This design was run with a modified .lib file in place of the original IHP SG13G2 PDK's. Gate delays, capacitances and power were changed (see the excerpt below), so these are not the results of the original IHP SG13G2. The PDK's .lef, .gds and wire RC files are unchanged.

## src/rtl/clk_div_bank_pkg.sv

```systemverilog
// Shared definitions for the car timing-domain clock divider bank.
package clk_div_bank_pkg;

    typedef enum logic {
        MODE_SQUARE = 1'b0,
        MODE_STROBE = 1'b1
    } mode_e;

    localparam int unsigned CLK_HZ = 50_000_000;

    // Divisor giving a square wave of f_hz on clk_out (half-period count).
    function automatic logic [31:0] hz_to_div(input int unsigned f_hz);
        return (f_hz == 0) ? 32'd0 : 32'(CLK_HZ / (2 * f_hz));
    endfunction

endpackage

```

## src/rtl/clk_div_bank_if.sv

```systemverilog
// Divisor programming port of the clock divider bank.
interface clk_div_bank_if #(
    parameter int N_CH  = 4,
    parameter int CNT_W = 32,
    parameter int CH_W  = (N_CH > 1) ? $clog2(N_CH) : 1
);
    logic             div_we;
    logic [CH_W-1:0]  div_sel;
    logic [CNT_W-1:0] div_data;
    logic             div_ack;
    logic [N_CH-1:0]  div_busy;

    modport master (output div_we, div_sel, div_data, input  div_ack, div_busy);
    modport slave  (input  div_we, div_sel, div_data, output div_ack, div_busy);
endinterface

```

## src/rtl/clk_div_bank_ch.sv

```systemverilog
// One divider channel: counter, active/pending divisor, square or strobe output.
module clk_div_bank_ch
    import clk_div_bank_pkg::*;
#(
    parameter int          CNT_W   = 32,
    parameter int unsigned DEF_DIV = 25_000_000
) (
    input  logic             clk_M,
    input  logic             reset,
    input  logic             en_i,
    input  logic             mode_i,
    input  logic             sync_i,
    input  logic             wr_i,
    input  logic [CNT_W-1:0] wdata_i,
    output logic             busy_o,
    output logic             clk_out_o,
    output logic             tick_o
);

    logic [CNT_W-1:0] cnt_q, cnt_d, div_q, div_d, pend_q, pend_d;
    logic             busy_q, busy_d, clk_q, clk_d, tick_q, tick_d;
    logic             en_q;
    mode_e            mode_q, mode_m;
    logic             tc, restart, apply;

    always_comb begin
        mode_m  = mode_e'(mode_i);
        tc      = (cnt_q == (div_q - CNT_W'(1)));
        // A mode change only restarts a channel that was already running.
        restart = !en_i || sync_i || (en_q && (mode_m != mode_q));
        // Pending divisor lands only on a period boundary, so no runt pulses.
        apply   = busy_q && (!en_i || sync_i || (!restart && tc));

        cnt_d  = cnt_q + CNT_W'(1);
        clk_d  = (mode_m == MODE_SQUARE) ? clk_q : 1'b0;
        tick_d = 1'b0;
        div_d  = div_q;
        pend_d = pend_q;
        busy_d = busy_q;

        if (restart) begin
            cnt_d = '0;
            clk_d = 1'b0;
        end else if (tc) begin
            cnt_d  = '0;
            tick_d = 1'b1;
            clk_d  = (mode_m == MODE_SQUARE) ? ~clk_q : 1'b1;
        end

        if (apply) begin
            div_d  = pend_q;
            busy_d = 1'b0;
        end

        // A write on the same edge as an apply becomes the next pending value.
        if (wr_i) begin
            pend_d = (wdata_i == '0) ? CNT_W'(1) : wdata_i;
            busy_d = 1'b1;
        end
    end

    always_ff @(posedge clk_M or posedge reset) begin
        if (reset) begin
            cnt_q  <= '0;
            div_q  <= CNT_W'(DEF_DIV);
            pend_q <= '0;
            busy_q <= 1'b0;
            clk_q  <= 1'b0;
            tick_q <= 1'b0;
            en_q   <= 1'b0;
            mode_q <= MODE_SQUARE;
        end else begin
            cnt_q  <= cnt_d;
            div_q  <= div_d;
            pend_q <= pend_d;
            busy_q <= busy_d;
            clk_q  <= clk_d;
            tick_q <= tick_d;
            en_q   <= en_i;
            mode_q <= mode_m;
        end
    end

    assign busy_o    = busy_q;
    assign clk_out_o = clk_q;
    assign tick_o    = tick_q;

endmodule

```

## src/rtl/clk_div_bank.sv

```systemverilog
// Multi-channel programmable clock/tick generator for the car timing domains.
module clk_div_bank
    import clk_div_bank_pkg::*;
#(
    parameter int          N_CH    = 4,
    parameter int          CNT_W   = 32,
    parameter int unsigned DEF_DIV = 25_000_000
) (
    input  logic            clk_M,
    input  logic            reset,
    input  logic [N_CH-1:0] en_i,
    input  logic [N_CH-1:0] mode_i,
    input  logic            sync_i,
    clk_div_bank_if.slave   bus,
    output logic [N_CH-1:0] clk_out_o,
    output logic [N_CH-1:0] tick_o
);

    localparam int CH_W = (N_CH > 1) ? $clog2(N_CH) : 1;

    logic            ack_q;
    logic [N_CH-1:0] wr, busy;

    // Every write is acknowledged, including ones addressed past the last channel.
    always_ff @(posedge clk_M or posedge reset) begin
        if (reset) ack_q <= 1'b0;
        else       ack_q <= bus.div_we;
    end

    for (genvar g = 0; g < N_CH; g++) begin : g_ch
        assign wr[g] = bus.div_we && (bus.div_sel == CH_W'(g));

        clk_div_bank_ch #(
            .CNT_W   (CNT_W),
            .DEF_DIV (DEF_DIV)
        ) u_ch (
            .clk_M     (clk_M),
            .reset     (reset),
            .en_i      (en_i[g]),
            .mode_i    (mode_i[g]),
            .sync_i    (sync_i),
            .wr_i      (wr[g]),
            .wdata_i   (bus.div_data),
            .busy_o    (busy[g]),
            .clk_out_o (clk_out_o[g]),
            .tick_o    (tick_o[g])
        );
    end

    assign bus.div_ack  = ack_q;
    assign bus.div_busy = busy;

endmodule
```

## src/flat_wrapper.sv

```systemverilog
// flat-port wrapper written by rule: the top's interface ports become plain ports
module clk_div_bank_flat import clk_div_bank_pkg::*;
#(
    parameter int          N_CH    = 4,
    parameter int          CNT_W   = 32,
    parameter int unsigned DEF_DIV = 25_000_000
)
  (clk_M, reset, en_i, mode_i, sync_i, clk_out_o, tick_o, bus_div_we, bus_div_sel, bus_div_data, bus_div_ack, bus_div_busy);
  clk_div_bank_if #(.N_CH(N_CH), .CNT_W(CNT_W)) bus_i ();
  input  logic clk_M;
  input  logic reset;
  input  logic [N_CH-1:0] en_i;
  input  logic [N_CH-1:0] mode_i;
  input  logic sync_i;
  output logic [N_CH-1:0] clk_out_o;
  output logic [N_CH-1:0] tick_o;
  input wire logic [$bits(bus_i.div_we)-1:0] bus_div_we;
  input wire logic [$bits(bus_i.div_sel)-1:0] bus_div_sel;
  input wire logic [$bits(bus_i.div_data)-1:0] bus_div_data;
  output wire logic [$bits(bus_i.div_ack)-1:0] bus_div_ack;
  output wire logic [$bits(bus_i.div_busy)-1:0] bus_div_busy;
  assign bus_i.div_we = bus_div_we;
  assign bus_i.div_sel = bus_div_sel;
  assign bus_i.div_data = bus_div_data;
  assign bus_div_ack = bus_i.div_ack;
  assign bus_div_busy = bus_i.div_busy;
  clk_div_bank #(.N_CH(N_CH), .CNT_W(CNT_W), .DEF_DIV(DEF_DIV)) u_core (.clk_M(clk_M), .reset(reset), .en_i(en_i), .mode_i(mode_i), .sync_i(sync_i), .bus(bus_i), .clk_out_o(clk_out_o), .tick_o(tick_o));
endmodule
```

## config.mk

```make
export PLATFORM = ihp-sg13g2
export DESIGN_NAME = clk_div_bank_flat
export DESIGN_NICKNAME = d
export VERILOG_FILES = /design/src/rtl/clk_div_bank_pkg.sv /design/src/rtl/clk_div_bank_if.sv /design/src/rtl/clk_div_bank_ch.sv /design/src/rtl/clk_div_bank.sv /design/src/flat_wrapper.sv
export SDC_FILE = /design/constraint.sdc
export NUM_CORES = 1
export LEC_CHECK = 0
export BUFFER_PORTS_ARGS = -buffer_cell sg13g2_buf_2
export CAP_MARGIN = 20
export CORE_ASPECT_RATIO = 1.5
export CORE_MARGIN = 18
export CORE_UTILIZATION = 55
export CTS_BUF_LIST = sg13g2_buf_16
export DETAILED_ROUTE_END_ITERATION = 7
export GPL_TIMING_DRIVEN = 0
export LIB_FILES = /design/modified/sg13g2_stdcell_typ_1p20V_25C.lib
export PLACE_DENSITY = 0.77
export REMOVE_ABC_BUFFERS = 1
export SLEW_MARGIN = 10
export SYNTH_ARGS = -nofsm -noshare
export SYNTH_HDL_FRONTEND = slang
export SYNTH_SLANG_ARGS = --single-unit
export TNS_END_PERCENT = 50
```

## constraint.sdc

```tcl
create_clock -name clk_M -period 6.5 [get_ports clk_M]
set_clock_uncertainty 0.15 [all_clocks]
set_input_delay 1.95 -clock clk_M [delete_from_list [all_inputs] [get_ports clk_M]]
set_output_delay 1.95 -clock clk_M [all_outputs]
set_load 0.005 [all_outputs]
```

## ihp-sg13g2_excerpts/config.mk

```make
# From ihp-sg13g2/config.mk (excerpt)
# The design's config.mk overrides what is set with ?=.
export DONT_USE_CELLS += \
sg13g2_lgcp_1 \
sg13g2_sighold \
sg13g2_slgcp_1 \
sg13g2_dfrbp_2
export CORE_MARGIN ?= 17.5
export PLACE_DENSITY ?= 0.65
export MIN_ROUTING_LAYER    ?= Metal2
export MAX_ROUTING_LAYER    ?= Metal5
```

## ihp-sg13g2_excerpts/tech.lef

```lef
# From ihp-sg13g2/lef/sg13g2_tech.lef (excerpt)
LAYER Metal1
  TYPE ROUTING ;
  DIRECTION HORIZONTAL ;
  PITCH 0.42 ;
  WIDTH 0.16 ;
END Metal1
LAYER Metal2
  TYPE ROUTING ;
  DIRECTION VERTICAL ;
  PITCH 0.48 ;
  WIDTH 0.20 ;
END Metal2
LAYER Metal3
  TYPE ROUTING ;
  DIRECTION HORIZONTAL ;
  PITCH 0.42 ;
  WIDTH 0.20 ;
END Metal3
LAYER Metal4
  TYPE ROUTING ;
  DIRECTION VERTICAL ;
  PITCH 0.48 ;
  WIDTH 0.20 ;
END Metal4
LAYER Metal5
  TYPE ROUTING ;
  DIRECTION HORIZONTAL ;
  PITCH 0.42 ;
  WIDTH 0.20 ;
END Metal5
# From ihp-sg13g2/lef/sg13g2_stdcell.lef (excerpt)
SITE CoreSite
  CLASS CORE ;
  SIZE 0.48 BY 3.78 ;
END CoreSite
```

## ihp-sg13g2_excerpts/setRC.tcl

```tcl
# From ihp-sg13g2/setRC.tcl (excerpt)
# kohm/um and pF/um, for estimates until the routed wires are extracted.
set_layer_rc -layer Metal2 -resistance 2.53519E-03 -capacitance 1.69121E-04
set_layer_rc -layer Metal3 -resistance 1.54329E-03 -capacitance 1.82832E-04
set_layer_rc -layer Metal4 -resistance 6.31424E-04 -capacitance 1.66454E-04
set_layer_rc -layer Metal5 -resistance 6.84051E-04 -capacitance 8.57431E-05
set_wire_rc -signal -resistance 2.07259E-03 -capacitance 1.73072E-04
set_wire_rc -clock -resistance 2.48603E-03 -capacitance 1.44812E-04
```

## ihp-sg13g2_excerpts/modified/cells.lib

```liberty
/* Modified .lib (not the original IHP SG13G2 values) */
/* Excerpt of the modified library that the flow read. Cells: for some kinds of gate, the type with
   the most instances after synthesis (run 1). Some cells of the worst setup path after layout (run
   1) are included. Delay tables are given for some arcs of that path, cut to the rows and columns
   near its slews and loads. Of an arc's conditions, only those that set its delay on the path are
   kept. Further tables are examples, with their first few index points only. Everything else is
   left out. */
/* /design/modified/sg13g2_stdcell_typ_1p20V_25C.lib (modified) */
library (sg13g2_stdcell_typ_1p20V_25C) {
  delay_model : table_lookup;
  capacitive_load_unit (1,pf);
  leakage_power_unit : "1pW";
  time_unit : "1ns";
  voltage_unit : "1V";
  input_threshold_pct_fall : 50;
  input_threshold_pct_rise : 50;
  nom_voltage : 1.2;
  output_threshold_pct_fall : 50;
  output_threshold_pct_rise : 50;
  slew_lower_threshold_pct_fall : 20;
  slew_lower_threshold_pct_rise : 20;
  slew_upper_threshold_pct_fall : 80;
  slew_upper_threshold_pct_rise : 80;
  power_lut_template (POWER_7x7ds1) {
    variable_1 : input_transition_time;
    variable_2 : total_output_net_capacitance;
  }
  lu_table_template (TIMING_DELAY_7x7ds1) {
    variable_1 : input_net_transition;
    variable_2 : total_output_net_capacitance;
  }
  power_lut_template (passive_POWER_7x1ds1) {
    variable_1 : input_transition_time;
  }
  cell (sg13g2_a21oi_1) {
    area : 9.072;
    cell_leakage_power : 115.622;
    pin (Y) {
      direction : "output";
      function : "!((A1*A2)+B1)";
      timing () {
        related_pin : "A2";
        timing_sense : negative_unate;
        timing_type : combinational;
        cell_rise (TIMING_DELAY_7x7ds1) {
          index_1 ("0.174, 0.3294");
          index_2 ("0.001, 0.0234, 0.039");
          values ( \
            "0.0981333, 0.242526, 0.332058", \
            "0.119913, 0.290626, 0.385949" \
          );
        }
      }
    }
    pin (A1) {
      direction : "input";
      capacitance : 0.00367698;
      rise_capacitance : 0.00364282;
      fall_capacitance : 0.00371114;
    }
    pin (A2) {
      direction : "input";
      capacitance : 0.00372038;
      rise_capacitance : 0.0037769;
      fall_capacitance : 0.00366386;
    }
    pin (B1) {
      direction : "input";
      capacitance : 0.00351151;
      rise_capacitance : 0.00359754;
      fall_capacitance : 0.0034255;
    }
  }
  cell (sg13g2_and2_1) {
    area : 9.072;
    cell_leakage_power : 222.928;
    pin (X) {
      direction : "output";
      function : "(A*B)";
      timing () {
        related_pin : "A";
        timing_sense : positive_unate;
        timing_type : combinational;
        cell_rise (TIMING_DELAY_7x7ds1) {
          index_1 ("0.0966, 0.174");
          index_2 ("0.001, 0.0234");
          values ( \
            "0.07682, 0.131231", \
            "0.0932966, 0.148352" \
          );
        }
      }
    }
    pin (A) {
      direction : "input";
      capacitance : 0.00322905;
      rise_capacitance : 0.00323135;
      fall_capacitance : 0.00322674;
    }
    pin (B) {
      direction : "input";
      capacitance : 0.00322087;
      rise_capacitance : 0.00328866;
      fall_capacitance : 0.00315308;
    }
  }
  cell (sg13g2_buf_1) {
    area : 7.2576;
    cell_leakage_power : 116.936;
    pin (X) {
      direction : "output";
      function : "A";
    }
    pin (A) {
      direction : "input";
      capacitance : 0.00325928;
      rise_capacitance : 0.00330153;
      fall_capacitance : 0.00321703;
    }
  }
  cell (sg13g2_buf_2) {
    area : 9.072;
    pin (X) {
      direction : "output";
      function : "A";
      timing () {
        related_pin : "A";
        timing_sense : positive_unate;
        timing_type : combinational;
        cell_fall (TIMING_DELAY_7x7ds1) {
          index_1 ("0.0186, 0.0966");
          index_2 ("0.0468, 0.078, 0.1296, 0.216");
          values ( \
            "0.118891, 0.152975, 0.208729, 0.301745", \
            "0.155345, 0.189511, 0.245232, 0.338218" \
          );
        }
      }
    }
    pin (A) {
      direction : "input";
      capacitance : 0.00377173;
      rise_capacitance : 0.00383472;
      fall_capacitance : 0.00370875;
    }
  }
  cell (sg13g2_dfrbpq_1) {
    area : 48.9888;
    cell_leakage_power : 454.359;
    pin (Q) {
      direction : "output";
      function : "IQ";
      timing () {
        related_pin : "CLK";
        timing_sense : non_unate;
        timing_type : rising_edge;
        cell_rise (TIMING_DELAY_7x7ds1) {
          index_1 ("0.0186, 0.0966");
          index_2 ("0.001, 0.0234");
          values ( \
            "0.175069, 0.248143", \
            "0.217149, 0.290866" \
          );
        }
      }
    }
    pin (CLK) {
      direction : "input";
      capacitance : 0.00285277;
      rise_capacitance : 0.00305843;
      fall_capacitance : 0.00261283;
      internal_power () {
        rise_power (passive_POWER_7x1ds1) {
          index_1 ("0.0186, 0.0966, 0.174");
          values ( \
            "0.013698, 0.013219, 0.0132518" \
          );
        }
      }
    }
    pin (D) {
      direction : "input";
      capacitance : 0.00146221;
      rise_capacitance : 0.00145182;
      fall_capacitance : 0.00147261;
    }
    pin (RESET_B) {
      direction : "input";
      capacitance : 0.00523926;
      rise_capacitance : 0.00524949;
      fall_capacitance : 0.00523073;
    }
    ff (IQ,IQN) {
      clear : "RESET_B'";
      clocked_on : "CLK";
      next_state : "D";
    }
  }
  cell (sg13g2_inv_1) {
    area : 5.4432;
    cell_leakage_power : 85.6844;
    pin (Y) {
      direction : "output";
      function : "!(A)";
      timing () {
        related_pin : "A";
        timing_sense : negative_unate;
        timing_type : combinational;
        cell_rise (TIMING_DELAY_7x7ds1) {
          index_1 ("0.0186, 0.0966");
          index_2 ("0.001, 0.0234, 0.039");
          values ( \
            "0.0133671, 0.055183, 0.0832891", \
            "0.0258917, 0.0827964, 0.112022" \
          );
        }
      }
    }
    pin (A) {
      direction : "input";
      capacitance : 0.00364166;
      rise_capacitance : 0.00370738;
      fall_capacitance : 0.00357595;
    }
  }
  cell (sg13g2_mux2_1) {
    area : 18.144;
    cell_leakage_power : 192.144;
    pin (X) {
      direction : "output";
      function : "(!S*A0)+(S*A1)";
      timing () {
        related_pin : "S";
        timing_sense : negative_unate;
        timing_type : combinational;
        when : "(A0 * !A1)";
        cell_fall (TIMING_DELAY_7x7ds1) {
          index_1 ("0.174, 0.3294");
          index_2 ("0.001, 0.0234, 0.039");
          values ( \
            "0.212593, 0.285068, 0.325106", \
            "0.24616, 0.318739, 0.358667" \
          );
        }
      }
      internal_power () {
        related_pin : "S";
        rise_power (POWER_7x7ds1) {
          index_1 ("0.0186, 0.0966, 0.174");
          index_2 ("0.001, 0.0234");
          values ( \
            "0.0129798, 0.013524", \
            "0.0128492, 0.0133658", \
            "0.0128045, 0.01322" \
          );
        }
      }
    }
    pin (A0) {
      direction : "input";
      capacitance : 0.00272494;
      rise_capacitance : 0.00276655;
      fall_capacitance : 0.00268332;
    }
    pin (A1) {
      direction : "input";
      capacitance : 0.00282692;
      rise_capacitance : 0.00286836;
      fall_capacitance : 0.00278547;
    }
    pin (S) {
      direction : "input";
      capacitance : 0.0049493;
      rise_capacitance : 0.00499466;
      fall_capacitance : 0.00490395;
    }
  }
  cell (sg13g2_nand2_1) {
    area : 7.2576;
    cell_leakage_power : 73.121;
    pin (Y) {
      direction : "output";
      function : "!(A*B)";
    }
    pin (A) {
      direction : "input";
      capacitance : 0.00389601;
      rise_capacitance : 0.00395231;
      fall_capacitance : 0.0038397;
    }
    pin (B) {
      direction : "input";
      capacitance : 0.00402046;
      rise_capacitance : 0.00417964;
      fall_capacitance : 0.00386127;
    }
  }
  cell (sg13g2_nand4_1) {
    area : 10.8864;
    pin (Y) {
      direction : "output";
      function : "!(A*B*C*D)";
      timing () {
        related_pin : "D";
        timing_sense : negative_unate;
        timing_type : combinational;
        cell_fall (TIMING_DELAY_7x7ds1) {
          index_1 ("0.0186, 0.0966, 0.174");
          index_2 ("0.001, 0.0234, 0.039");
          values ( \
            "0.0539216, 0.169579, 0.249235", \
            "0.0707161, 0.18849, 0.268382", \
            "0.082225, 0.203733, 0.283975" \
          );
        }
      }
    }
    pin (A) {
      direction : "input";
      capacitance : 0.00387589;
      rise_capacitance : 0.00391833;
      fall_capacitance : 0.00383343;
    }
    pin (B) {
      direction : "input";
      capacitance : 0.00406396;
      rise_capacitance : 0.00419442;
      fall_capacitance : 0.00393348;
    }
    pin (C) {
      direction : "input";
      capacitance : 0.00408924;
      rise_capacitance : 0.00423687;
      fall_capacitance : 0.00394162;
    }
    pin (D) {
      direction : "input";
      capacitance : 0.00404911;
      rise_capacitance : 0.00421371;
      fall_capacitance : 0.00388452;
    }
  }
  cell (sg13g2_nor2_1) {
    area : 7.2576;
    cell_leakage_power : 89.5574;
    pin (Y) {
      direction : "output";
      function : "!(A+B)";
      timing () {
        related_pin : "B";
        timing_sense : negative_unate;
        timing_type : combinational;
        cell_rise (TIMING_DELAY_7x7ds1) {
          index_1 ("0.0186, 0.0966");
          index_2 ("0.001, 0.0234");
          values ( \
            "0.0389881, 0.184672", \
            "0.0641501, 0.223507" \
          );
        }
      }
    }
    pin (A) {
      direction : "input";
      capacitance : 0.00407451;
      rise_capacitance : 0.00403632;
      fall_capacitance : 0.0041127;
    }
    pin (B) {
      direction : "input";
      capacitance : 0.00391154;
      rise_capacitance : 0.00401031;
      fall_capacitance : 0.00381276;
    }
  }
  cell (sg13g2_o21ai_1) {
    area : 9.072;
    cell_leakage_power : 149.435;
    pin (Y) {
      direction : "output";
      function : "!((A1+A2)*B1)";
      timing () {
        related_pin : "B1";
        timing_sense : negative_unate;
        timing_type : combinational;
        when : "(!A1 * A2)";
        cell_fall (TIMING_DELAY_7x7ds1) {
          index_1 ("0.0186, 0.0966");
          index_2 ("0.001, 0.0234");
          values ( \
            "0.0308378, 0.126675", \
            "0.0518319, 0.166554" \
          );
        }
      }
    }
    pin (A1) {
      direction : "input";
      capacitance : 0.00384357;
      rise_capacitance : 0.00394917;
      fall_capacitance : 0.00373797;
    }
    pin (A2) {
      direction : "input";
      capacitance : 0.00380828;
      rise_capacitance : 0.0040214;
      fall_capacitance : 0.00359517;
    }
    pin (B1) {
      direction : "input";
      capacitance : 0.00365898;
      rise_capacitance : 0.00376157;
      fall_capacitance : 0.00355639;
    }
  }
  cell (sg13g2_or3_1) {
    area : 12.7008;
    cell_leakage_power : 156.061;
    pin (X) {
      direction : "output";
      function : "(A+B+C)";
      timing () {
        related_pin : "A";
        timing_sense : positive_unate;
        timing_type : combinational;
        cell_rise (TIMING_DELAY_7x7ds1) {
          index_1 ("0.0186, 0.0966");
          index_2 ("0.001, 0.0234");
          values ( \
            "0.0561641, 0.115011", \
            "0.0917345, 0.150925" \
          );
        }
      }
    }
    pin (A) {
      direction : "input";
      capacitance : 0.00303525;
      rise_capacitance : 0.00304763;
      fall_capacitance : 0.00302288;
    }
    pin (B) {
      direction : "input";
      capacitance : 0.00295733;
      rise_capacitance : 0.00300032;
      fall_capacitance : 0.00291433;
    }
    pin (C) {
      direction : "input";
      capacitance : 0.0028116;
      rise_capacitance : 0.00292429;
      fall_capacitance : 0.00269893;
    }
  }
  cell (sg13g2_xnor2_1) {
    area : 14.5152;
    cell_leakage_power : 220.087;
    pin (Y) {
      direction : "output";
      function : "!(A^B)";
      timing () {
        related_pin : "A";
        timing_sense : non_unate;
        timing_type : combinational;
        cell_rise (TIMING_DELAY_7x7ds1) {
          index_1 ("0.0186, 0.0966");
          index_2 ("0.001, 0.0234, 0.039");
          values ( \
            "0.0429729, 0.147268, 0.218314", \
            "0.0647309, 0.172681, 0.244014" \
          );
        }
      }
      internal_power () {
        related_pin : "B";
        rise_power (POWER_7x7ds1) {
          index_1 ("0.0186, 0.0966, 0.174");
          index_2 ("0.001, 0.0234");
          values ( \
            "0.0093865, 0.00934749", \
            "0.00898861, 0.00917464", \
            "0.0089952, 0.00919109" \
          );
        }
      }
    }
    pin (A) {
      direction : "input";
      capacitance : 0.00758942;
      rise_capacitance : 0.00763422;
      fall_capacitance : 0.00754461;
    }
    pin (B) {
      direction : "input";
      capacitance : 0.00686922;
      rise_capacitance : 0.00689797;
      fall_capacitance : 0.00684046;
    }
  }
}
```

# results with the modified .lib
After elaboration in Yosys (flattened, before gate mapping)
Cells that the tools add are included.

Output and inout bits: 13. Flip-flop bits (word level): 405. Bits of input ports: 46. Logic and storage cells: 143.

$add $sub $neg: 8. Reduce and logical (&&, ||, !) cells: 46. Bitwise gates (word level): 4. Mux-type cells: 41. Equality and inequality tests: 11.

Operators with widths (count): $mux 32 (9); $add 32x1->32 const B (4); $eq 32x32->1 (4); $sub 32x1->32 const B (4); $logic_not 32->1 (1); $mux 1 (32); $logic_and 1x1->1 (16); $logic_or 1x1->1 (12); $reduce_bool 3->1 (4); $logic_not 1->1 (8); $reduce_bool 2->1 (4); $eq 2x2->1 const B (2); $ne 1x1->1 (4); $not 1->1 (4); $eq 2x1->1 const B (1); $logic_not 2->1 (1).

Longest topological paths before layout
Gate-level depths: netlist (run 1).

Depth after elaboration: 9. Mapped depth: 16. Mapped depth without buffers: 9.

Cells and area by module
Synthesis (run 1) repeated with hierarchy kept, for this count alone.

Cells, all modules: 3000. Area total of the unflattened synthesis: 46889.2 µm².

Modules (own cells, without submodules): clk_div_bank_ch (sequential area each 4947.9 µm², times used 4, area each 11689.6 µm², cells an instance 748); clk_div_bank (sequential area each 49.0 µm², times used 1, area each 130.6 µm², cells an instance 8).

Least setup slack after synthesis (run 1)
OpenSTA, ideal clock, no wires.

Path kind: in2reg. Start: input sync_i. End: register u_core.g_ch[2].u_ch.div_q[4]. Data required time: 6.212 ns. Data arrival time: 3.052 ns. Stages: 10. Buffers on the path: 3. Setup time: 0.138 ns. Path slack: 3.160 ns. Cells stage by stage: buf_1 > nor2b_1 > and2_1 > o21ai_1 > nor2_1 > nand4_1 > a21oi_1 > buf_2 > buf_2 > mux2_1.

Word-level cells in the longest chain between the ends: 6.

RTL lines: from (decl) (line flat_wrapper.sv:14) `input logic sync_i;`; $logic_or 1x1->1 (*) (line clk_div_bank_ch.sv:30, clk_div_bank_ch.sv:32); $logic_or 1x1->1 (line clk_div_bank_ch.sv:30) `restart = !en_i || sync_i || (en_q && (mode_m != mode_q));`; $logic_not 1->1 (line clk_div_bank_ch.sv:32) `apply = busy_q && (!en_i || sync_i || (!restart && tc));`; $logic_and 1x1->1 (line clk_div_bank_ch.sv:32); $logic_or 1x1->1 (*) (line clk_div_bank_ch.sv:32); $logic_and 1x1->1 (*) (line clk_div_bank_ch.sv:32); to (signal assigned) (line clk_div_bank_ch.sv:65) `div_q <= CNT_W'(DEF_DIV);`; to (signal assigned) (line clk_div_bank_ch.sv:74) `div_q <= div_d;`; to (decl) (line clk_div_bank_ch.sv:20) `logic [CNT_W-1:0] cnt_q, cnt_d, div_q, div_d, pend_q, pend_d;`.

Every way passes the cells marked *; elsewhere a longest branch is shown, timed or not. A chain may end at the register's enable or synchronous reset.

Final worst setup path (run 1)
Start: input sync_i. End: register u_core.g_ch[2].u_ch.div_q[25].

The elaborated chain is that of the path after synthesis.

Use of the excerpt's cells after synthesis (run 1)
Cells by type: dfrbpq_1 (count 405, total area 19840.5 µm²); mux2_1 (count 255, total area 4626.7 µm²); nor2_1 (count 184, total area 1335.4 µm²); xnor2_1 (count 143, total area 2075.7 µm²); buf_1 (count 130, total area 943.5 µm²); inv_1 (count 124, total area 675.0 µm²); nand2_1 (count 97, total area 704.0 µm²); o21ai_1 (count 70, total area 635.0 µm²); nand4_1 (count 62, total area 675.0 µm²); buf_2 (count 38, total area 344.7 µm²); and2_1 (count 36, total area 326.6 µm²); a21oi_1 (count 35, total area 317.5 µm²); or3_1 (count 20, total area 254.0 µm²); types not in the excerpt (20) (count 513, total area 6066.7 µm²); all cells (count 2112, total area 38820.3 µm²).

Cell delays on the worst setup path of the routed design (run 1)
Loads are pin plus wire capacitance. Wire resistance can move a delay away from a plain table lookup.

Path kind: in2reg. Input arrival: 1.9500 ns.

Arc by arc: buf_2 (pins A->X, edge in and out fall->fall, input wire delay 0.0000 ns, input slew 0.0001 ns, output load 0.0822 pF, cell delay 0.1460 ns, output arrival 2.0961 ns); nor2b_1 (pins A->Y, edge in and out fall->rise, input wire delay 0.0005 ns, input slew 0.1297 ns, output load 0.0152 pF, cell delay 0.1776 ns, output arrival 2.2742 ns); and2_1 (pins A->X, edge in and out rise->rise, input wire delay 0.0001 ns, input slew 0.1685 ns, output load 0.0162 pF, cell delay 0.1294 ns, output arrival 2.4037 ns); o21ai_1 (pins B1->Y, edge in and out rise->fall, input wire delay 0.0002 ns, input slew 0.0616 ns, output load 0.0074 pF, cell delay 0.0729 ns, output arrival 2.4768 ns); nor2_1 (pins B->Y, edge in and out fall->rise, input wire delay 0.0001 ns, input slew 0.0656 ns, output load 0.0049 pF, cell delay 0.0812 ns, output arrival 2.5582 ns); nand4_1 (pins D->Y, edge in and out rise->fall, input wire delay 0.0000 ns, input slew 0.0734 ns, output load 0.0226 pF, cell delay 0.1780 ns, output arrival 2.7362 ns); a21oi_1 (pins A2->Y, edge in and out fall->rise, input wire delay 0.0006 ns, input slew 0.1859 ns, output load 0.0226 pF, cell delay 0.2410 ns, output arrival 2.9779 ns); buf_1 (pins A->X, edge in and out rise->rise, input wire delay 0.0003 ns, input slew 0.2130 ns, output load 0.0584 pF, cell delay 0.2671 ns, output arrival 3.2452 ns); buf_1 (pins A->X, edge in and out rise->rise, input wire delay 0.0005 ns, input slew 0.2353 ns, output load 0.0636 pF, cell delay 0.2852 ns, output arrival 3.5309 ns); mux2_1 (pins S->X, edge in and out rise->fall, input wire delay 0.0021 ns, input slew 0.2553 ns, output load 0.0068 pF, cell delay 0.2489 ns, output arrival 3.7819 ns).

Data arrival time: 3.7820 ns. Data required time: 6.5198 ns. Path slack: 2.7378 ns.

# results with the modified .lib
==> results of run 1 <==
[metal layers]
layer | vias up | part of all wire
Metal5 | - | 0.00039
Metal4 | 6 | 0.053
Metal3 | 486 | 0.38
Metal2 | 7262 | 0.57
Metal1 | 7641 | -
[power breakdown]
part / total, mW / switching (mW) / internal (mW)
clock network: 2.64 / 0.851 / 1.79
logic: 1.18 / 0.520 / 0.664
registers: 5.20 / 0.335 / 4.87
total: 9.02 / 1.71 / 7.32
[Yosys cell counts (all sizes together), types with 18 or more instances]
| cell type | number |
|---|---|
| nand3b | 21 |
| xor2 | 98 |
| and2 | 36 |
| nor2b | 51 |
| and4 | 18 |
| dfrbpq | 405 |
| a21oi | 35 |
| buf | 183 |
| nand3 | 66 |
| xnor2 | 143 |
| nor3 | 64 |
| nand2b | 36 |
| nor2 | 185 |
| mux2 | 255 |
| and3 | 21 |
| nand2 | 98 |
| o21ai | 70 |
| or3 | 20 |
| inv | 124 |
| nand4 | 62 |
| nor4 | 51 |
[worst min path at each step]
stage                                                     from                                          to  slack, ns  depth (start not counted)
finish              u_core.g_ch[0].u_ch.pend_q[18]$_DFFE_PP0P_  u_core.g_ch[0].u_ch.pend_q[18]$_DFFE_PP0P_       0.16                          2
global route        u_core.g_ch[2].u_ch.pend_q[22]$_DFFE_PP0P_  u_core.g_ch[2].u_ch.pend_q[22]$_DFFE_PP0P_       0.17                          2
CTS                 u_core.g_ch[2].u_ch.pend_q[22]$_DFFE_PP0P_  u_core.g_ch[2].u_ch.pend_q[22]$_DFFE_PP0P_       0.16                          2
detailed placement  u_core.g_ch[0].u_ch.pend_q[18]$_DFFE_PP0P_  u_core.g_ch[0].u_ch.pend_q[18]$_DFFE_PP0P_       0.15                          2
global placement        u_core.g_ch[2].u_ch.busy_o$_DFFE_PP0P_      u_core.g_ch[2].u_ch.busy_o$_DFFE_PP0P_       0.15                          2
floorplan           u_core.g_ch[0].u_ch.pend_q[11]$_DFFE_PP0P_  u_core.g_ch[0].u_ch.pend_q[11]$_DFFE_PP0P_       0.14                          2
[final cells by class]
type                            instances  area [um^2]  area share
Sequential cell                       405        19800       0.475
Clock inverter                          1         7.26    0.000174
Multi-Input combinational cell       1400        16700       0.401
Inverter                              124          675      0.0161
Clock buffer                           65         2950      0.0705
Timing Repair Buffer                  204         1590      0.0379
[flip-flops by register name, indices dropped and copies added (netlist names)]
signal                      cells
u_core.g_ch.u_ch.clk_out_o      4
u_core.g_ch.u_ch.tick_o         4
u_core.g_ch.u_ch.busy_o         4
u_core.g_ch.u_ch.cnt_q        128
u_core.bus.div_ack              1
u_core.g_ch.u_ch.mode_q         4
u_core.g_ch.u_ch.en_q           4
u_core.g_ch.u_ch.div_q        128
u_core.g_ch.u_ch.pend_q       128
[cells by family (layout without fill, tap and decap cells)]
group                  after synthesis  after routing  share of synthesized area
AND/OR/NAND/NOR                    759            759                      0.185
AO/OA/AOI/OAI                      145            145                     0.0375
flip-flops                         405            405                      0.511
buffers and inverters              307            394                     0.0576
XOR/XNOR                           241            241                     0.0901
multiplexers                       255            255                      0.119
[placed cells by master (no fill, tap or decap), drive strengths merged]
| cell type | synthesis | final |
|---|---|---|
| xnor2 | 143 | 143 |
| and2 | 36 | 36 |
| dfrbpq | 405 | 405 |
| or4 | 16 | 16 |
| o21ai | 70 | 70 |
| or3 | 20 | 20 |
| buf | 183 | 269 |
| nand4 | 62 | 62 |
| inv | 124 | 125 |
| a22oi | 17 | 17 |
| and4 | 18 | 18 |
| nand3 | 66 | 66 |
| nor4 | 51 | 51 |
| and3 | 21 | 21 |
| nand2 | 98 | 98 |
| nand3b | 21 | 21 |
| nand2b | 36 | 36 |
| a21oi | 35 | 35 |
| a221oi | 14 | 14 |
| nor2 | 185 | 185 |
| xor2 | 98 | 98 |
| or2 | 14 | 14 |
| nor2b | 51 | 51 |
| nor3 | 64 | 64 |
| mux2 | 255 | 255 |
| a21o | 9 | 9 |
[through the flow]
step                       util  setup slack (ns)  hold slack (ns)
final                     0.601              2.74            0.159
after global routing      0.601              2.65            0.171
after CTS                 0.601              2.77            0.161
after detailed placement  0.558              2.42            0.153
after global placement    0.543             -2.22            0.149
after floorplan               -            -0.497            0.139
[worst reg2reg max path, stage by stage, from the launching register on]
cell and delay, ns:
sg13g2_dfrbpq_1 0.27, sg13g2_nor4_2 0.38, sg13g2_nand4_1 0.34, sg13g2_buf_1 0.23, sg13g2_nor4_1 0.21, sg13g2_mux2_1 0.24
sg13g2_nor4_1 0.27, sg13g2_and4_1 0.21, sg13g2_nand4_1 0.13, sg13g2_a21oi_1 0.12, sg13g2_buf_1 0.17, sg13g2_buf_1 0.24
sg13g2_buf_1 0.28, sg13g2_mux2_1 0.24
==> implementation parameters, run 1 <==
Parameter                              Value

Run status
  Outcome    finished clean

Worst setup path
  CP Max Fanout    8
  Critical Path End Type    register
  Crit-path cells    buf_2 > nor2b_1 > and2_1 > o21ai_1 > nor2_1 > nand4_1 > a21oi_1 > buf_1 > buf_1 > mux2_1
  Number of gates on the worst path with buffers counted    10
  Worst setup path category    in2reg
  Arr. time, crit path    approximately 3.8 ns
  Buf/Inv on CP    3
  Cell class contributing the biggest share of worst-path delay    buffers and inverters
  Worst setup slack for register-to-register paths    between 2 and 3 ns
  Cell at the slowest stage of the critical path    sg13g2_buf_1
  Cell repeated most along the worst path    sg13g2_buf_1
  Delay of the slowest critical-path stage    a little under 0.3 ns
  Cells on worst reg2reg path    13
  Worst reg2reg path startpoint    u_core.g_ch[1].u_ch.div_q[1]$_DFFE_PP0P_
  Setup crit start    sync_i
  Endpoint of the worst register-to-register path    u_core.g_ch[1].u_ch.div_q[5]$_DFFE_PP0P_
  Kind of start point of the critical path    input port
  Critical Path RT    around 6.5 ns
  Endpoint of the worst setup timing path    u_core.g_ch[2].u_ch.div_q[25]$_DFFE_PP0P_

Power
  Power per unit of standard cell area    roughly 220 nW/um^2
  Leakage power figure    1770 nW
  Worst voltage drop across the vdd grid    around 2.5 mV
  Power consumption    9.02 mW

STA
  Post-layout min period    3.76 ns
  Unrepaired setup endpoints after global routing    false
  Fin. Hold Viols    0
  Pins over their fanout limit    0
  Final critical-path share of the clock period    0.579
  Final max-slew violation count    0
  Setup Viol. Count Final    0
  Transition time at the pin with the least slew margin    between 0.5 and 0.6 ns
  Final total negative setup slack    0 ns
  Relative slew slack    0.795
  Achievable Freq    266 MHz

Route
  Metal4 Routed Length    between 3 and 4 mm
  Drt first pass iters    5
  Wire length on Metal3    26.2 mm
  Detailed Route WL    69.7 mm
  Number of vias in the routed layout    15,400
  Mean number of vias per cell    approximately 7.0
  DRC violation total after the first TritonRoute iteration    around 1,100
  Avg WL per Cell    31.7 um
  Total DRC errors in the routed layout    0
  Antenna violation net count after detailed routing    0
  Routed Metal2 length    ~40 mm

Die
  Initial core utilization    0.558
  DIE HEIGHT    roughly 360 um
  Core box area    a little under 70,000 um^2
  Width of the die    about 250 um
  Num rows    85
  Tap cell count    0
  Die outline area    between 90,000 and 100,000 um^2
  Boundary Pins    slightly below 60

Yosys
  Post-synthesis sequential element count    405
  Number of instances in the synthesized netlist    2,112
  Fraction of the yosys area taken by sequential cells    0.511
  Commonest register cell after synthesis    sg13g2_dfrbpq_1
  Cell taking the most area after synthesis    sg13g2_dfrbpq_1
  Synthesis Warnings    1
  Count of cell types in the netlist    33
  Mean cell area of the mapped netlist    between 15 and 20 um^2
  Area fraction of the dominant cell type after synthesis    0.511
  Top area cells in the synthesized netlist    sg13g2_dfrbpq_1, sg13g2_mux2_1, sg13g2_xnor2_1
  Post-synthesis instance area    between 30,000 and 40,000 um^2

Clocking
  Cells resized by post-CTS repair    0
  Post-cts hold buffer count    0
  H-tree levels    3
  Clock insertion delay at the later pin of the skew report    about 0.31 ns
  CTS Root Cell    sg13g2_buf_16
  Clock tree from TritonCTS    built
  Number of buffers created by CTS    60
  Maximum buffer depth of the clock tree    3
  Number of clock sinks    405
  Post-CTS setup buffer count    0
  Clk slew on worst S/H paths    about 0.020 ns

Placement
  Area post-placement    between 30,000 and 40,000 um^2
  Placed Instances    roughly 2,100
  Weighted congestion at the end of routability-driven global placement    just under 0.5
  Detailed placer's ending HPWL    52.4 mm
  Total of buffers placed on input and output ports    58

Worst hold path
  Min-Delay Path Class    reg2reg

Cells and area
  Final design area excluding fillers    approximately 42,000 um^2
  Inserted Diodes    0
  Layout cell share with drive strength beyond 1    0.0650
  Number of standard cells in the final layout excluding fillers    around 2,200
  Syn-to-layout area delta    7.68%
  Layout Nets    roughly 2,200
  # fillers    between 3,000 and 4,000

Global route
  Leftover overflow at the end of global routing    0
  Global-route wire length before repair    108 mm
  Most used routing layer    Metal2
  Metal3 Track Usage GR    0.131
  Via count of the first global-routing pass    between 15,000 and 20,000
  Antenna violations before repair    0
  Metal2 global-route usage    0.275
  Maximum number of pins on one net before global-route repair    9
  GR Util Metal4    0.00663
  Overall routing resource usage    0.0990

Job
  Max cap viols    0
Power figures use the tool's default switching activity.
==> run 2, diff against run 1 <==
--- a/config.mk
+++ b/config.mk
@@ -14,7 +14,7 @@
 export DETAILED_ROUTE_END_ITERATION = 7
 export GPL_TIMING_DRIVEN = 0
 export LIB_FILES = /design/modified/sg13g2_stdcell_typ_1p20V_25C.lib
-export PLACE_DENSITY = 0.77
+export PLACE_DENSITY = 0.74
 export REMOVE_ABC_BUFFERS = 1
 export SLEW_MARGIN = 10
 export SYNTH_ARGS = -nofsm -noshare
==> constraint.sdc (replaced) <==
create_clock -name clk_M -period 3.85 [get_ports clk_M]
set_clock_uncertainty 0.15 [all_clocks]
set_input_delay 1.155 -clock clk_M [delete_from_list [all_inputs] [get_ports clk_M]]
set_output_delay 1.155 -clock clk_M [all_outputs]
set_load 0.005 [all_outputs]
# results with the modified .lib
==> implementation parameters, run 2 (synthesis gave the netlist of run 1 again) <==
Parameter                              Value

Run status
  Outcome    finished clean

Power
  Cell-internal power    12.4 mW
  Logic pwr share    0.131
  Net switching power    2.88 mW
  Leakage power figure    around 1800 nW
  Switching share of power    0.189
  Worst voltage drop across the vdd grid    ~4.9 mV
  Power per unit of standard cell area    364 nW/um^2
  Share of total power in the clock network    0.292
  Power consumption    around 15 mW
  Seq pwr share    0.577

STA
  Transition time at the pin with the least slew margin    0.584 ns
  Worst Hold Margin    around 0.16 ns
  Setup Viol. Count Final    0
  Post-layout min period    3.66 ns
  Final total negative setup slack    0 ns
  Final critical-path share of the clock period    0.950
  Achievable Freq    around 270 MHz
  Final max-slew violation count    0
  Fin worst setup slack    approximately 0.19 ns
  Fin. Hold Viols    0
  Relative slew slack    0.767
  Pins over their fanout limit    0

Clocking
  Post-cts hold buffer count    0
  Maximum buffer depth of the clock tree    3
  Clk slew on worst S/H paths    0.02 ns
  CTS Root Cell    sg13g2_buf_16
  H-tree levels    3
  Number of buffers created by CTS    60
  Clock insertion delay at the later pin of the skew report    ~0.31 ns
  Clock tree from TritonCTS    built
  Number of clock sinks    405

Die
  Core box area    slightly below 70,000 um^2
  Tap cell count    0
  DIE HEIGHT    about 360 um
  Initial core utilization    0.558
  Width of the die    ~250 um
  Num rows    85
  Die outline area    just over 90,000 um^2
  Boundary Pins    59

Route
  Antenna violation net count after detailed routing    0
  Drt first pass iters    5
  Avg WL per Cell    roughly 32 um
  Number of vias in the routed layout    roughly 15,000
  DRC violation total after the first TritonRoute iteration    around 990
  Total DRC errors in the routed layout    0
  Mean number of vias per cell    around 6.9
  Detailed Route WL    roughly 70 mm

Cells and area
  Number of standard cells in the final layout excluding fillers    2,200
  Most common cell after layout, fill and taps aside    sg13g2_dfrbpq_1
  Layout Nets    about 2,200
  Most frequent cells in the layout    sg13g2_dfrbpq_1, sg13g2_mux2_1, sg13g2_nor2_1
  Syn-to-layout area delta    7.70%
  Area occupied by multi-input gates    between 15,000 and 20,000 um^2
  Footprint of the flip-flops and latches    just under 20,000 um^2
  # fillers    between 3,000 and 4,000
  Inserted Diodes    0
  Leading registers by flop count    u_core.g_ch.u_ch.cnt_q: 128 flops, u_core.g_ch.u_ch.div_q: 128 flops, u_core.g_ch.u_ch.pend_q: 128 flops
  Final design area excluding fillers    ~42,000 um^2
  Post-Route Utilization    0.601
  Layout cell share with drive strength beyond 1    0.0655

Worst setup path
  Setup crit start    u_core.g_ch[1].u_ch.div_q[0]$_DFFE_PP0P_
  Critical Path End Type    register
  Delay of the slowest critical-path stage    slightly below 0.4 ns
  Cell repeated most along the worst path    sg13g2_buf_1
  Kind of start point of the critical path    register
  Critical Path RT    3.87 ns
  Buf/Inv on CP    5
  Arr. time, crit path    around 3.7 ns
  Crit-path cells    nor4_2 > nand4_1 > buf_1 > nor4_1 > mux2_1 > nor4_1 > and4_1 > nand4_1 > a21oi_1 > buf_1 > buf_1 > buf_1 > buf_1 > mux2_1
  Worst setup slack for register-to-register paths    0.19 ns
  Cell class contributing the biggest share of worst-path delay    simple AND/OR/NAND/NOR gates
  Worst setup path category    reg2reg
  Worst reg2reg path startpoint    u_core.g_ch[1].u_ch.div_q[0]$_DFFE_PP0P_
  CP Max Fanout    8
  Cell at the slowest stage of the critical path    sg13g2_nor4_2

Global route
  Antenna violations before repair    0
  Overall routing resource usage    0.0990
  Global-route wire length before repair    108 mm
  Maximum number of pins on one net before global-route repair    9
  Via count of the first global-routing pass    around 15,000
  Leftover overflow at the end of global routing    0

Job
  Max cap viols    0

Placement
  Placed Instances    2,131
  Weighted congestion at the end of routability-driven global placement    a little under 0.5
  Setup slack after placement    0.0904 ns
  Detailed placer's ending HPWL    52.4 mm
  Area post-placement    slightly below 40,000 um^2
  Total of buffers placed on input and output ports    between 50 and 60

Worst hold path
  Worst Hold Launch    u_core.g_ch[2].u_ch.pend_q[18]$_DFFE_PP0P_
  Min-Delay Path Class    reg2reg
[run 2: cell types whose count changed in the layout (fill, tap and decap cells not counted)]
| cell | delta |
|---|---|
| sg13g2_buf_2 | +1 |
[run 2: final cells by class]
type / instances / area share
Inverter: 124 / 0.0161
Clock buffer: 65 / 0.0705
Multi-Input combinational cell: 1400 / 0.400
Timing Repair Buffer: 205 / 0.0381
Sequential cell: 405 / 0.475
Clock inverter: 1 / 0.000174
[run 2: path summary, 6_finish.rpt]
kind | to | cells past startpoint
min | u_core.g_ch[2].u_ch.pend_q[18]$_DFFE_PP0P_ | 2
max in group asynchronous | u_core.g_ch[1].u_ch.pend_q[24]$_DFFE_PP0P_ | 8
min reg2reg | u_core.g_ch[2].u_ch.pend_q[18]$_DFFE_PP0P_ | 2
max | u_core.g_ch[1].u_ch.div_q[16]$_DFFE_PP1P_ | 14
max reg2reg | u_core.g_ch[1].u_ch.div_q[16]$_DFFE_PP1P_ | 14
min in group asynchronous | u_core.g_ch[0].u_ch.pend_q[8]$_DFFE_PP0P_ | 4
[run 2: timing repair]
action,4_1_cts,5_1_grt
endpoints found under the setup margin,0,16
setup buffers,0,3
resized for setup,0,1
[run 2: tightest hold or removal path, stage by stage, from the launching register on]
cell,delay (ns)
sg13g2_dfrbpq_1,0.18
sg13g2_inv_1,0.03
sg13g2_o21ai_1,0.06
[run 2: power groups by stage]
stage	Sequential, mW	Combinational (mW)	Clock, mW
after CTS	8.80	1.97	4.46
after global routing	8.87	2.14	4.60
final	8.80	1.99	4.45
after global placement	8.98	1.89	0
after detailed placement	8.84	1.96	0
after floorplan	8.75	1.65	0
[run 2: routing by layer]
| layer | global-route usage | share of wire | wire length (um) |
|---|---|---|---|
| Metal2 | 0.274 | 0.57 | 40000 |
| Metal3 | 0.133 | 0.38 | 26600 |
| Metal4 | 0.00390 | 0.043 | 3020 |
| Metal5 | 0 | 0.00033 | 23 |
==> run 3, diff against run 2 <==
--- a/config.mk
+++ b/config.mk
@@ -7,14 +7,16 @@
 export LEC_CHECK = 0
 export BUFFER_PORTS_ARGS = -buffer_cell sg13g2_buf_2
 export CAP_MARGIN = 20
+export CELL_PAD_IN_SITES_DETAIL_PLACEMENT = 1
+export CELL_PAD_IN_SITES_GLOBAL_PLACEMENT = 1
 export CORE_ASPECT_RATIO = 1.5
 export CORE_MARGIN = 18
-export CORE_UTILIZATION = 55
+export CORE_UTILIZATION = 51
 export CTS_BUF_LIST = sg13g2_buf_16
 export DETAILED_ROUTE_END_ITERATION = 7
 export GPL_TIMING_DRIVEN = 0
 export LIB_FILES = /design/modified/sg13g2_stdcell_typ_1p20V_25C.lib
-export PLACE_DENSITY = 0.74
+export PLACE_DENSITY_LB_ADDON = 0.1
 export REMOVE_ABC_BUFFERS = 1
 export SLEW_MARGIN = 10
 export SYNTH_ARGS = -nofsm -noshare
# results with the modified .lib
==> implementation parameters, run 3 (synthesis gave the netlist of run 1 again) <==
Parameter                              Value

Run status
  Outcome    finished clean

Die
  Num rows    between 80 and 90
  Width of the die    about 260 um
  Die outline area    approximately 98,000 um^2
  Core box area    75,600 um^2
  Boundary Pins    59
  DIE HEIGHT    roughly 370 um
  Tap cell count    0
  Initial core utilization    0.514

Power
  Leakage power figure    1900 nW
  Power per unit of standard cell area    about 370 nW/um^2
  Power consumption    roughly 15 mW
  Worst voltage drop across the vdd grid    between 6 and 7 mV

Worst setup path
  Setup crit start    u_core.g_ch[2].u_ch.div_q[0]$_DFFE_PP0P_
  Kind of start point of the critical path    register
  Critical Path End Type    register
  Arr. time, crit path    3.59 ns
  Endpoint of the worst setup timing path    u_core.g_ch[2].u_ch.div_q[26]$_DFFE_PP0P_
  Endpoint of the worst register-to-register path    u_core.g_ch[2].u_ch.div_q[26]$_DFFE_PP0P_
  Cells on worst reg2reg path    14
  CP Max Fanout    8
  Worst setup path category    reg2reg
  Critical Path RT    a little under 4 ns
  Worst setup slack for register-to-register paths    0.29 ns
  Worst reg2reg path startpoint    u_core.g_ch[2].u_ch.div_q[0]$_DFFE_PP0P_

Global route
  Via count of the first global-routing pass    about 16,000
  Global-route wire length before repair    about 120 mm
  Antenna violations before repair    1
  Maximum number of pins on one net before global-route repair    9
  Leftover overflow at the end of global routing    0
  Overall routing resource usage    0.105

Route
  Uppermost metal layer occupied by signal nets    Metal5
  Number of vias in the routed layout    15,100
  Drt first pass iters    6
  Metal4 Routed Length    roughly 3 mm
  Antenna violation net count after detailed routing    0
  Mean number of vias per cell    between 6 and 7
  Routed Metal2 length    between 40 and 50 mm
  Avg WL per Cell    35.4 um
  DRC violation total after the first TritonRoute iteration    862
  Detailed Route WL    a little under 80 mm
  Total DRC errors in the routed layout    0
  Wire length on Metal3    approximately 31 mm

Placement
  Placed Instances    about 2,100
  Weighted congestion at the end of routability-driven global placement    around 0.47
  Total of buffers placed on input and output ports    between 50 and 60
  Detailed placer's ending HPWL    a little under 60 mm

Clocking
  Clk slew on worst S/H paths    about 0.02 ns
  Post-cts hold buffer count    0
  H-tree levels    3
  Maximum buffer depth of the clock tree    3
  Cells resized by post-CTS repair    0
  Clock tree from TritonCTS    built
  Post-CTS setup buffer count    0
  Number of clock sinks    between 400 and 500
  Clock insertion delay at the later pin of the skew report    0.32 ns
  CTS Root Cell    sg13g2_buf_16
  Number of buffers created by CTS    60

Cells and area
  Leading registers by flop count    u_core.g_ch.u_ch.cnt_q: 128 flops, u_core.g_ch.u_ch.div_q: 128 flops, u_core.g_ch.u_ch.pend_q: 128 flops
  Layout cell share with drive strength beyond 1    0.0651
  Number of standard cells in the final layout excluding fillers    2,197
  Inserted Diodes    0
  Most common cell after layout, fill and taps aside    sg13g2_dfrbpq_1
  Most frequent cells in the layout    sg13g2_dfrbpq_1, sg13g2_mux2_1, sg13g2_nor2_1
  Layout Nets    between 2,000 and 2,500
  Post-Route Utilization    0.553
  Syn-to-layout area delta    7.64%

STA
  Final max-slew violation count    0
  Pins over their fanout limit    0
  Final critical-path share of the clock period    0.924
  Unrepaired setup endpoints after global routing    false
  Transition time at the pin with the least slew margin    ~0.52 ns
  Post-layout min period    about 3.6 ns
  Achievable Freq    roughly 280 MHz
  Setup Viol. Count Final    0
  Fin. Hold Viols    0
  Relative slew slack    0.793

Worst hold path
  Min-Delay Path Class    reg2reg

Job
  Max cap viols    0
-- run 3: report_power, final --
group	switching [mW]	internal (mW)
sequential	0.567	8.21
combinational	0.903	1.12
clock	1.47	3.02
-- run 3: worst min-delay path by stage --
stage                                                    start                                    endpoint  slack, ns  depth (start not counted)
finish              u_core.g_ch[0].u_ch.pend_q[16]$_DFFE_PP0P_  u_core.g_ch[0].u_ch.pend_q[16]$_DFFE_PP0P_       0.16                          2
global route        u_core.g_ch[2].u_ch.pend_q[21]$_DFFE_PP0P_  u_core.g_ch[2].u_ch.pend_q[21]$_DFFE_PP0P_       0.17                          2
CTS                 u_core.g_ch[0].u_ch.pend_q[19]$_DFFE_PP0P_  u_core.g_ch[0].u_ch.pend_q[19]$_DFFE_PP0P_       0.16                          2
detailed placement  u_core.g_ch[0].u_ch.pend_q[19]$_DFFE_PP0P_  u_core.g_ch[0].u_ch.pend_q[19]$_DFFE_PP0P_       0.15                          2
global placement        u_core.g_ch[2].u_ch.busy_o$_DFFE_PP0P_      u_core.g_ch[2].u_ch.busy_o$_DFFE_PP0P_       0.15                          2
floorplan           u_core.g_ch[0].u_ch.pend_q[11]$_DFFE_PP0P_  u_core.g_ch[0].u_ch.pend_q[11]$_DFFE_PP0P_       0.14                          2
-- run 3: critical path, stage by stage (launching register included) --
cell,delay [ns]
sg13g2_dfrbpq_1,0.26
sg13g2_or4_1,0.29
sg13g2_nor3_2,0.12
sg13g2_buf_1,0.18
sg13g2_buf_1,0.22
sg13g2_nand4_1,0.20
sg13g2_nor4_1,0.21
sg13g2_a221oi_1,0.10
sg13g2_nor2_1,0.11
sg13g2_nand4_1,0.17
sg13g2_a21oi_1,0.35
sg13g2_buf_1,0.29
sg13g2_buf_1,0.26
sg13g2_buf_1,0.26
sg13g2_mux2_1,0.24
-- run 3: per-stage QoR --
stage / setup TNS (ns) / hold slack (ns) / cell area [um^2] / setup slack, ns
finish: 0 / 0.162 / 41800 / 0.293
global route: 0 / 0.175 / 41800 / 0.00840
floorplan: -952.53 / 0.139 / 37300 / -2.35
detailed placement: 0 / 0.155 / 38800 / 0.0633
global placement: -1760.31 / 0.150 / 37800 / -4.38
CTS: 0 / 0.163 / 41800 / 0.217
-- run 3: routing by layer --
| metal | vias to the layer above | global-route usage |
|---|---|---|
| Metal2 | 7135 | 0.281 |
| Metal4 | 6 | 0.00722 |
| Metal1 | 7641 | - |
| Metal3 | 295 | 0.147 |
| Metal5 | - | 0 |
-- run 3: area by class of cell --
| class | instances | area, um^2 |
|---|---|---|
| fill | 4604 | 33800 |
| sequential | 405 | 19800 |
| multi-input combinational | 1400 | 16700 |
| clock buffer | 65 | 2950 |
| timing repair buffer | 202 | 1570 |
| inverter | 124 | 675 |
| clock inverter | 1 | 7.26 |
